===== config.mk =====
export PLATFORM = asap7
export DESIGN_NAME = register_file_mp
export DESIGN_NICKNAME = d
export VERILOG_FILES = /design/src/rtl/register_file_mp.sv
export SDC_FILE = /design/constraint.sdc
export NUM_CORES = 2
export LEC_CHECK = 0
export ABC_CLOCK_PERIOD_IN_PS = 188
export BUFFER_PORTS_ARGS = -buffer_cell BUFx3_ASAP7_75t_R
export CAP_MARGIN = 20
export CORE_ASPECT_RATIO = 1.2
export CORE_MARGIN = 1
export CORE_UTILIZATION = 30
export CORNER = BC
export DETAILED_ROUTE_END_ITERATION = 12
export GPL_TIMING_DRIVEN = 0
export PLACE_DENSITY = 0.58
export SLEW_MARGIN = 10
export SYNTH_ARGS = -nofsm -noshare
export SYNTH_HDL_FRONTEND = slang
export SYNTH_SLANG_ARGS = --single-unit

===== constraint.sdc =====
# times in ps, capacitances in fF
create_clock -name iClk -period 188 [get_ports iClk]
set_input_delay 28.2 -clock iClk [delete_from_list [all_inputs] [get_ports iClk]]
set_output_delay 28.2 -clock iClk [all_outputs]
set_load 5 [all_outputs]

===== src/rtl/register_file_mp.sv =====
// Multi-port register file with registered reads, busy scoreboard and a debug tap.
// Optional same-edge write-to-read bypass is enabled by defining REGFILE_BYPASS_EN.
module register_file_mp #(
    parameter int unsigned ADDRESS_WIDTH = 5,
    parameter int unsigned DATA_WIDTH    = 32,
    parameter int unsigned READ_PORTS    = 2,
    parameter int unsigned WRITE_PORTS   = 1,
    parameter int unsigned TAP_ADDR      = 10
) (
    input  logic                                iClk,
    input  logic                                iRst_n,
    input  logic [READ_PORTS*ADDRESS_WIDTH-1:0] iReadAddress,
    output logic [READ_PORTS*DATA_WIDTH-1:0]    oRegData,
    output logic [READ_PORTS-1:0]               oBusy,
    input  logic [WRITE_PORTS-1:0]              iWriteEn,
    input  logic [WRITE_PORTS*ADDRESS_WIDTH-1:0] iWriteAddress,
    input  logic [WRITE_PORTS*DATA_WIDTH-1:0]   iDataIn,
    input  logic                                iReserveEn,
    input  logic [ADDRESS_WIDTH-1:0]            iReserveAddress,
    output logic [DATA_WIDTH-1:0]               oRegTap
);

    localparam int unsigned DEPTH = 1 << ADDRESS_WIDTH;
    localparam logic [ADDRESS_WIDTH-1:0] TAP = ADDRESS_WIDTH'(TAP_ADDR);

    logic [DATA_WIDTH-1:0]            mem_q [DEPTH];
    logic [DATA_WIDTH-1:0]            mem_d [DEPTH];
    logic [DEPTH-1:0]                 busy_q, busy_d;
    logic [READ_PORTS*DATA_WIDTH-1:0] rdata_q, rdata_d;
    logic [READ_PORTS-1:0]            rbusy_q, rbusy_d;
    logic [DATA_WIDTH-1:0]            tap_q, tap_d;

    // Ascending port order lets the highest write port win; the reserve comes last so it beats a clear.
    always_comb begin
        mem_d  = mem_q;
        busy_d = busy_q;
        for (int unsigned q = 0; q < WRITE_PORTS; q++) begin
            if (iWriteEn[q] && (iWriteAddress[q*ADDRESS_WIDTH +: ADDRESS_WIDTH] != '0)) begin
                mem_d[iWriteAddress[q*ADDRESS_WIDTH +: ADDRESS_WIDTH]]  = iDataIn[q*DATA_WIDTH +: DATA_WIDTH];
                busy_d[iWriteAddress[q*ADDRESS_WIDTH +: ADDRESS_WIDTH]] = 1'b0;
            end
        end
        if (iReserveEn && (iReserveAddress != '0)) begin
            busy_d[iReserveAddress] = 1'b1;
        end
    end

    logic [ADDRESS_WIDTH-1:0] rd_addr;
    logic [DATA_WIDTH-1:0]    rd_val;
    logic                     rd_bsy;

    always_comb begin
        rdata_d = '0;
        rbusy_d = '0;
        tap_d   = '0;
        rd_addr = '0;
        rd_val  = '0;
        rd_bsy  = 1'b0;
        // Iteration READ_PORTS services the tap with the same lookup as the read ports.
        for (int unsigned p = 0; p <= READ_PORTS; p++) begin
            rd_addr = (p == READ_PORTS) ? TAP : iReadAddress[p*ADDRESS_WIDTH +: ADDRESS_WIDTH];
            rd_val  = mem_q[rd_addr];
            rd_bsy  = busy_q[rd_addr];
`ifdef REGFILE_BYPASS_EN
            for (int unsigned q = 0; q < WRITE_PORTS; q++) begin
                if (iWriteEn[q] && (iWriteAddress[q*ADDRESS_WIDTH +: ADDRESS_WIDTH] == rd_addr)) begin
                    rd_val = iDataIn[q*DATA_WIDTH +: DATA_WIDTH];
                    rd_bsy = 1'b0;
                end
            end
`endif
            if (rd_addr == '0) begin
                rd_val = '0;
                rd_bsy = 1'b0;
            end
            if (p == READ_PORTS) begin
                tap_d = rd_val;
            end else begin
                rdata_d[p*DATA_WIDTH +: DATA_WIDTH] = rd_val;
                rbusy_d[p]                          = rd_bsy;
            end
        end
    end

    always_ff @(posedge iClk or negedge iRst_n) begin
        if (!iRst_n) begin
            mem_q   <= '{default: '0};
            busy_q  <= '0;
            rdata_q <= '0;
            rbusy_q <= '0;
            tap_q   <= '0;
        end else begin
            mem_q   <= mem_d;
            busy_q  <= busy_d;
            rdata_q <= rdata_d;
            rbusy_q <= rbusy_d;
            tap_q   <= tap_d;
        end
    end

    assign oRegData = rdata_q;
    assign oBusy    = rbusy_q;
    assign oRegTap  = tap_q;

endmodule

==> metrics list <==
- The floorplan has 231 rows.
- Synthesized instance count: 7401
- Summed over all nets, the half-perimeter wirelength after detailed placement is 36.21 mm.
- The count of endpoints failing hold in the final timing report is 0.
- Distinct cell type count after synthesis: 32
* Ratio of cells with drive above 1 in the final layout: 28.53%
- Power density cells: 27920 nW/µm²
- M4 wire length: 7.163 mm
* Most frequent cell after synthesis: AO21x1_ASAP7_75t_R
- For this run, the number of Yosys warnings is 1.
- Violated checks: setup timing
- For the final database, setup skew stands at 12.41 ps.
- Post-route M2 wirelength: 12.84 mm
* Hold slack final: 11.93 ps
* Slowest cell on the critical path: BUFx24_ASAP7_75t_R
- CTS placed an instance of BUFx16f_ASAP7_75t_R at the clock tree root.
- Synth top area cells: DFFASRHQNx1_ASAP7_75t_R (43%), AO21x1_ASAP7_75t_R (11%), OA211x2_ASAP7_75t_R (8.1%)
* Clock insertion delay at the later pin of the skew report: 89 ps
- In the routed design, unresolved DRC markers number 0.
- Die Ht: 64.63 µm
* Final net count: 9158
- Syn-to-layout area delta: 15.70%
* Crit share post-route: 112.3%
- The die is 54.19 µm wide.
* Total number of H-tree levels: 2
- M3 routed WL: 23.76 mm
* Antenna viol nets, final: 0
- Combinational cells account for 32.9% of the total power.
- Portion of the post-synthesis area used by sequential elements: 43.34%
- Worst Slack Setup Final: -23.14 ps
- Via count normalized by instance count: 9.280
* Slew HR: 1.624%
* GR Overflow Total: 0
* I/O Buffers: 146
- Counting flops with an async set or reset pin after synthesis yields a share of 100.0%.
- The detailed router placed 91350 vias in this run.
- Maximum clock insertion buffer count: 3
* Share of the synthesized area in the top cell type: 43.34%
- Fraction of power spent switching nets: 34.02%
- Total CTS buffers: 58
* Maximum number of pins on one net before global-route repair: 132
- The routed design has 48.12 mm of wire.
* Post-synthesis instance area: 980.5 µm²
* Critical path class: input pin to asynchronous set/reset pin
* Register bit count reported by yosys: 1121
* Net switching component of the power: 10.77 mW
* Detailed-route wire length per cell: 4.888 µm
* Gpl congestion: 0.7220
- Along the worst path, the maximum fanout reaches 112.
* Worst vdd rail ir drop: 14.16 mV
* Number of setup violations in the final report: 281
- First-pass GRT wire length: 60.82 mm
* Unrepaired setup endpoints after global routing: true
* Post-layout utilization of the core: 34.91%
* Initial DRC Count: 2891
- Sequential share of power: 40.6%
* Final Max Tran Viols: 0
- The signal on the critical path passes through BUFx2, BUFx2, BUFx12, BUFx2, BUFx16f, BUFx24, BUFx24, BUFx24.
- The die covers 3502 µm².
- By count the netlist is led by AO21x1_ASAP7_75t_R (1264), DFFASRHQNx1_ASAP7_75t_R (1121), NOR2x1_ASAP7_75t_R (860), NAND2x1_ASAP7_75t_R (779), OA211x2_ASAP7_75t_R (679).
- Overall track demand over capacity in global routing: 15.51%
- Crit. End Element: asynchronous set/reset pin
- At the worst endpoint, the required time is 288 ps.
- Number of antenna repair diodes: 0
- After clock tree synthesis, the clock-pin slew on the worst setup and hold paths is 21 ps.
* Fmax achieved: 4736 MHz
* Power Internal: 20.89 mW
- Run status: finished, violations left
* Endpoint arrival time on the critical path: 311 ps
* Ys flop type: DFFASRHQNx1_ASAP7_75t_R
- Initial core utilization: 30.17%
- CTS tree: done
- The min-delay analysis places its worst path in the category input pin to flip-flop.
- Number of top-level pins: 154
* Mapped Avg Cell Area: 0.1325 µm²
- Iteration count of the initial detailed-routing pass: 6
* Maximum cell stage delay along the critical path: 35 ps
* Launching element type of the critical path: input pin
- Final worst path period need: 211.1 ps
- The tool flagged a number of max-cap violations equal to 0.
* Clk sinks: 1121
- Fillers: 15550
- Slew at the pin closest to its max-slew limit: 314.8 ps
- Core Region: 3250 µm²
* Number of global-route vias before repair: 72160
* Clk pwr share: 26.5%
- Summed over all instances, the cell type with the most area after synthesis is DFFASRHQNx1_ASAP7_75t_R.
- Summed over all cells, the static leakage comes to 576.8 nW.
## metal layers
layer	global-route usage [%]	vias to the layer above	part of all wire, %
M1	-	27270	-
M2	28.82	51310	27
M3	33.12	10600	49
M4	5.814	1995	15
M5	7.927	143	8.4
M6	0.003491	39	0.28
M7	0.3487	-	0.36
## final cells by class
type                    instances  area (µm²)  share of cell area [%]
plain buffers                 724       56.00                   4.936
clock buffers                  80       29.68                   2.617
clock inverters                27       3.062                  0.2699
inverters                     639       28.08                   2.475
multi-input cells            4916       473.2                   41.71
flip-flops and latches       1121       424.9                   37.46
well taps                     695       20.27                   1.786
tie cells                    1121       49.03                   4.322
repair buffers                521       50.21                   4.426
## metrics by stage
stage	instance area (µm²)	setup TNS, ps	power [mW]	setup slack (ps)	cells
2_1_floorplan	1030	-1.952	20.24	-0.1835	8521
3_3_place_gp	1063	-1050490	22.72	-1158	9362
3_5_place_dp	1067	-51509	22.44	-96.42	9373
4_1_cts	1119	-932.4	30.95	-17.50	9728
5_1_grt	1135	-575.7	32.12	-14.35	9844
6_report	1135	-2877	31.67	-23.14	9844
## cell families (layout without fill, tap and decap cells)
logic type / count (synthesis) / in the layout / synth area share, %
simple gates: 2512 / 2512 / 22.43
compound gates: 2404 / 2404 / 25.71
buf+inv: 1363 / 1991 / 8.516
flops: 1121 / 1121 / 43.34
other cells: 1 / 1121 / 0.004461
## final timing paths
kind	to	cells past startpoint	slack [ps]	from
max in group iClk	oRegData[9]$_DFF_PN0_	8	-14	iReadAddress[3]
min in group asynchronous	mem_q[904]$_DFFE_PN0P_	6	24	iRst_n
min reg2reg	oRegTap[29]$_DFF_PN0_	1	39	rd_val[29]$_DFFE_PN0P_
max	mem_q[309]$_DFFE_PN0P_	8	-23	iRst_n
max reg2reg	oRegData[7]$_DFF_PN0_	6	-14	rd_val[7]$_DFFE_PN0P_
min	mem_q[239]$_DFFE_PN0P_	5	12	iDataIn[15]
## power by group through the flow
stage / registers (mW) / logic, mW / clock network [mW]
after floorplan: 12.7 / 7.53 / 0
after global placement: 13.5 / 9.24 / 0
after detailed placement: 13.1 / 9.37 / 0
after CTS: 12.9 / 9.76 / 8.34
after global routing: 12.9 / 10.6 / 8.59
final: 12.9 / 10.4 / 8.40
## registers in the layout, indices dropped and copies added (netlist names)
name and cells:
busy_q 31, mem_q 960, oBusy 2, oRegData 64, oRegTap 32, rd_val 32
## critical path, delay by kind of cell
| family | cells | cell delay [ps] |
|---|---|---|
| buffers and inverters | 8 | 151 |
## repair_timing
action	4_1_cts	5_1_grt
hold endpoints to repair	1119	0
hold buffers	188	0
gates cloned	0	16
endpoints found under the setup margin	125	507
setup buffers	60	97
pin swaps	38	60
## placed cells by master, fill, tap and decap left out, types with 81 or more instances in the layout
cell type                instances
BUFx2_ASAP7_75t_R              797
OA21x2_ASAP7_75t_R             133
INVx1_ASAP7_75t_R              631
BUFx3_ASAP7_75t_R              384
TIEHIx1_ASAP7_75t_R           1121
OR2x2_ASAP7_75t_R               87
AND3x1_ASAP7_75t_R             147
NAND2x1_ASAP7_75t_R            778
NOR2x1_ASAP7_75t_R             859
AND2x2_ASAP7_75t_R             308
AO32x1_ASAP7_75t_R              81
OA211x2_ASAP7_75t_R            679
DFFASRHQNx1_ASAP7_75t_R       1121
AO21x1_ASAP7_75t_R            1263
OR3x1_ASAP7_75t_R              305
No activity file was read; power rests on OpenSTA's default activity.
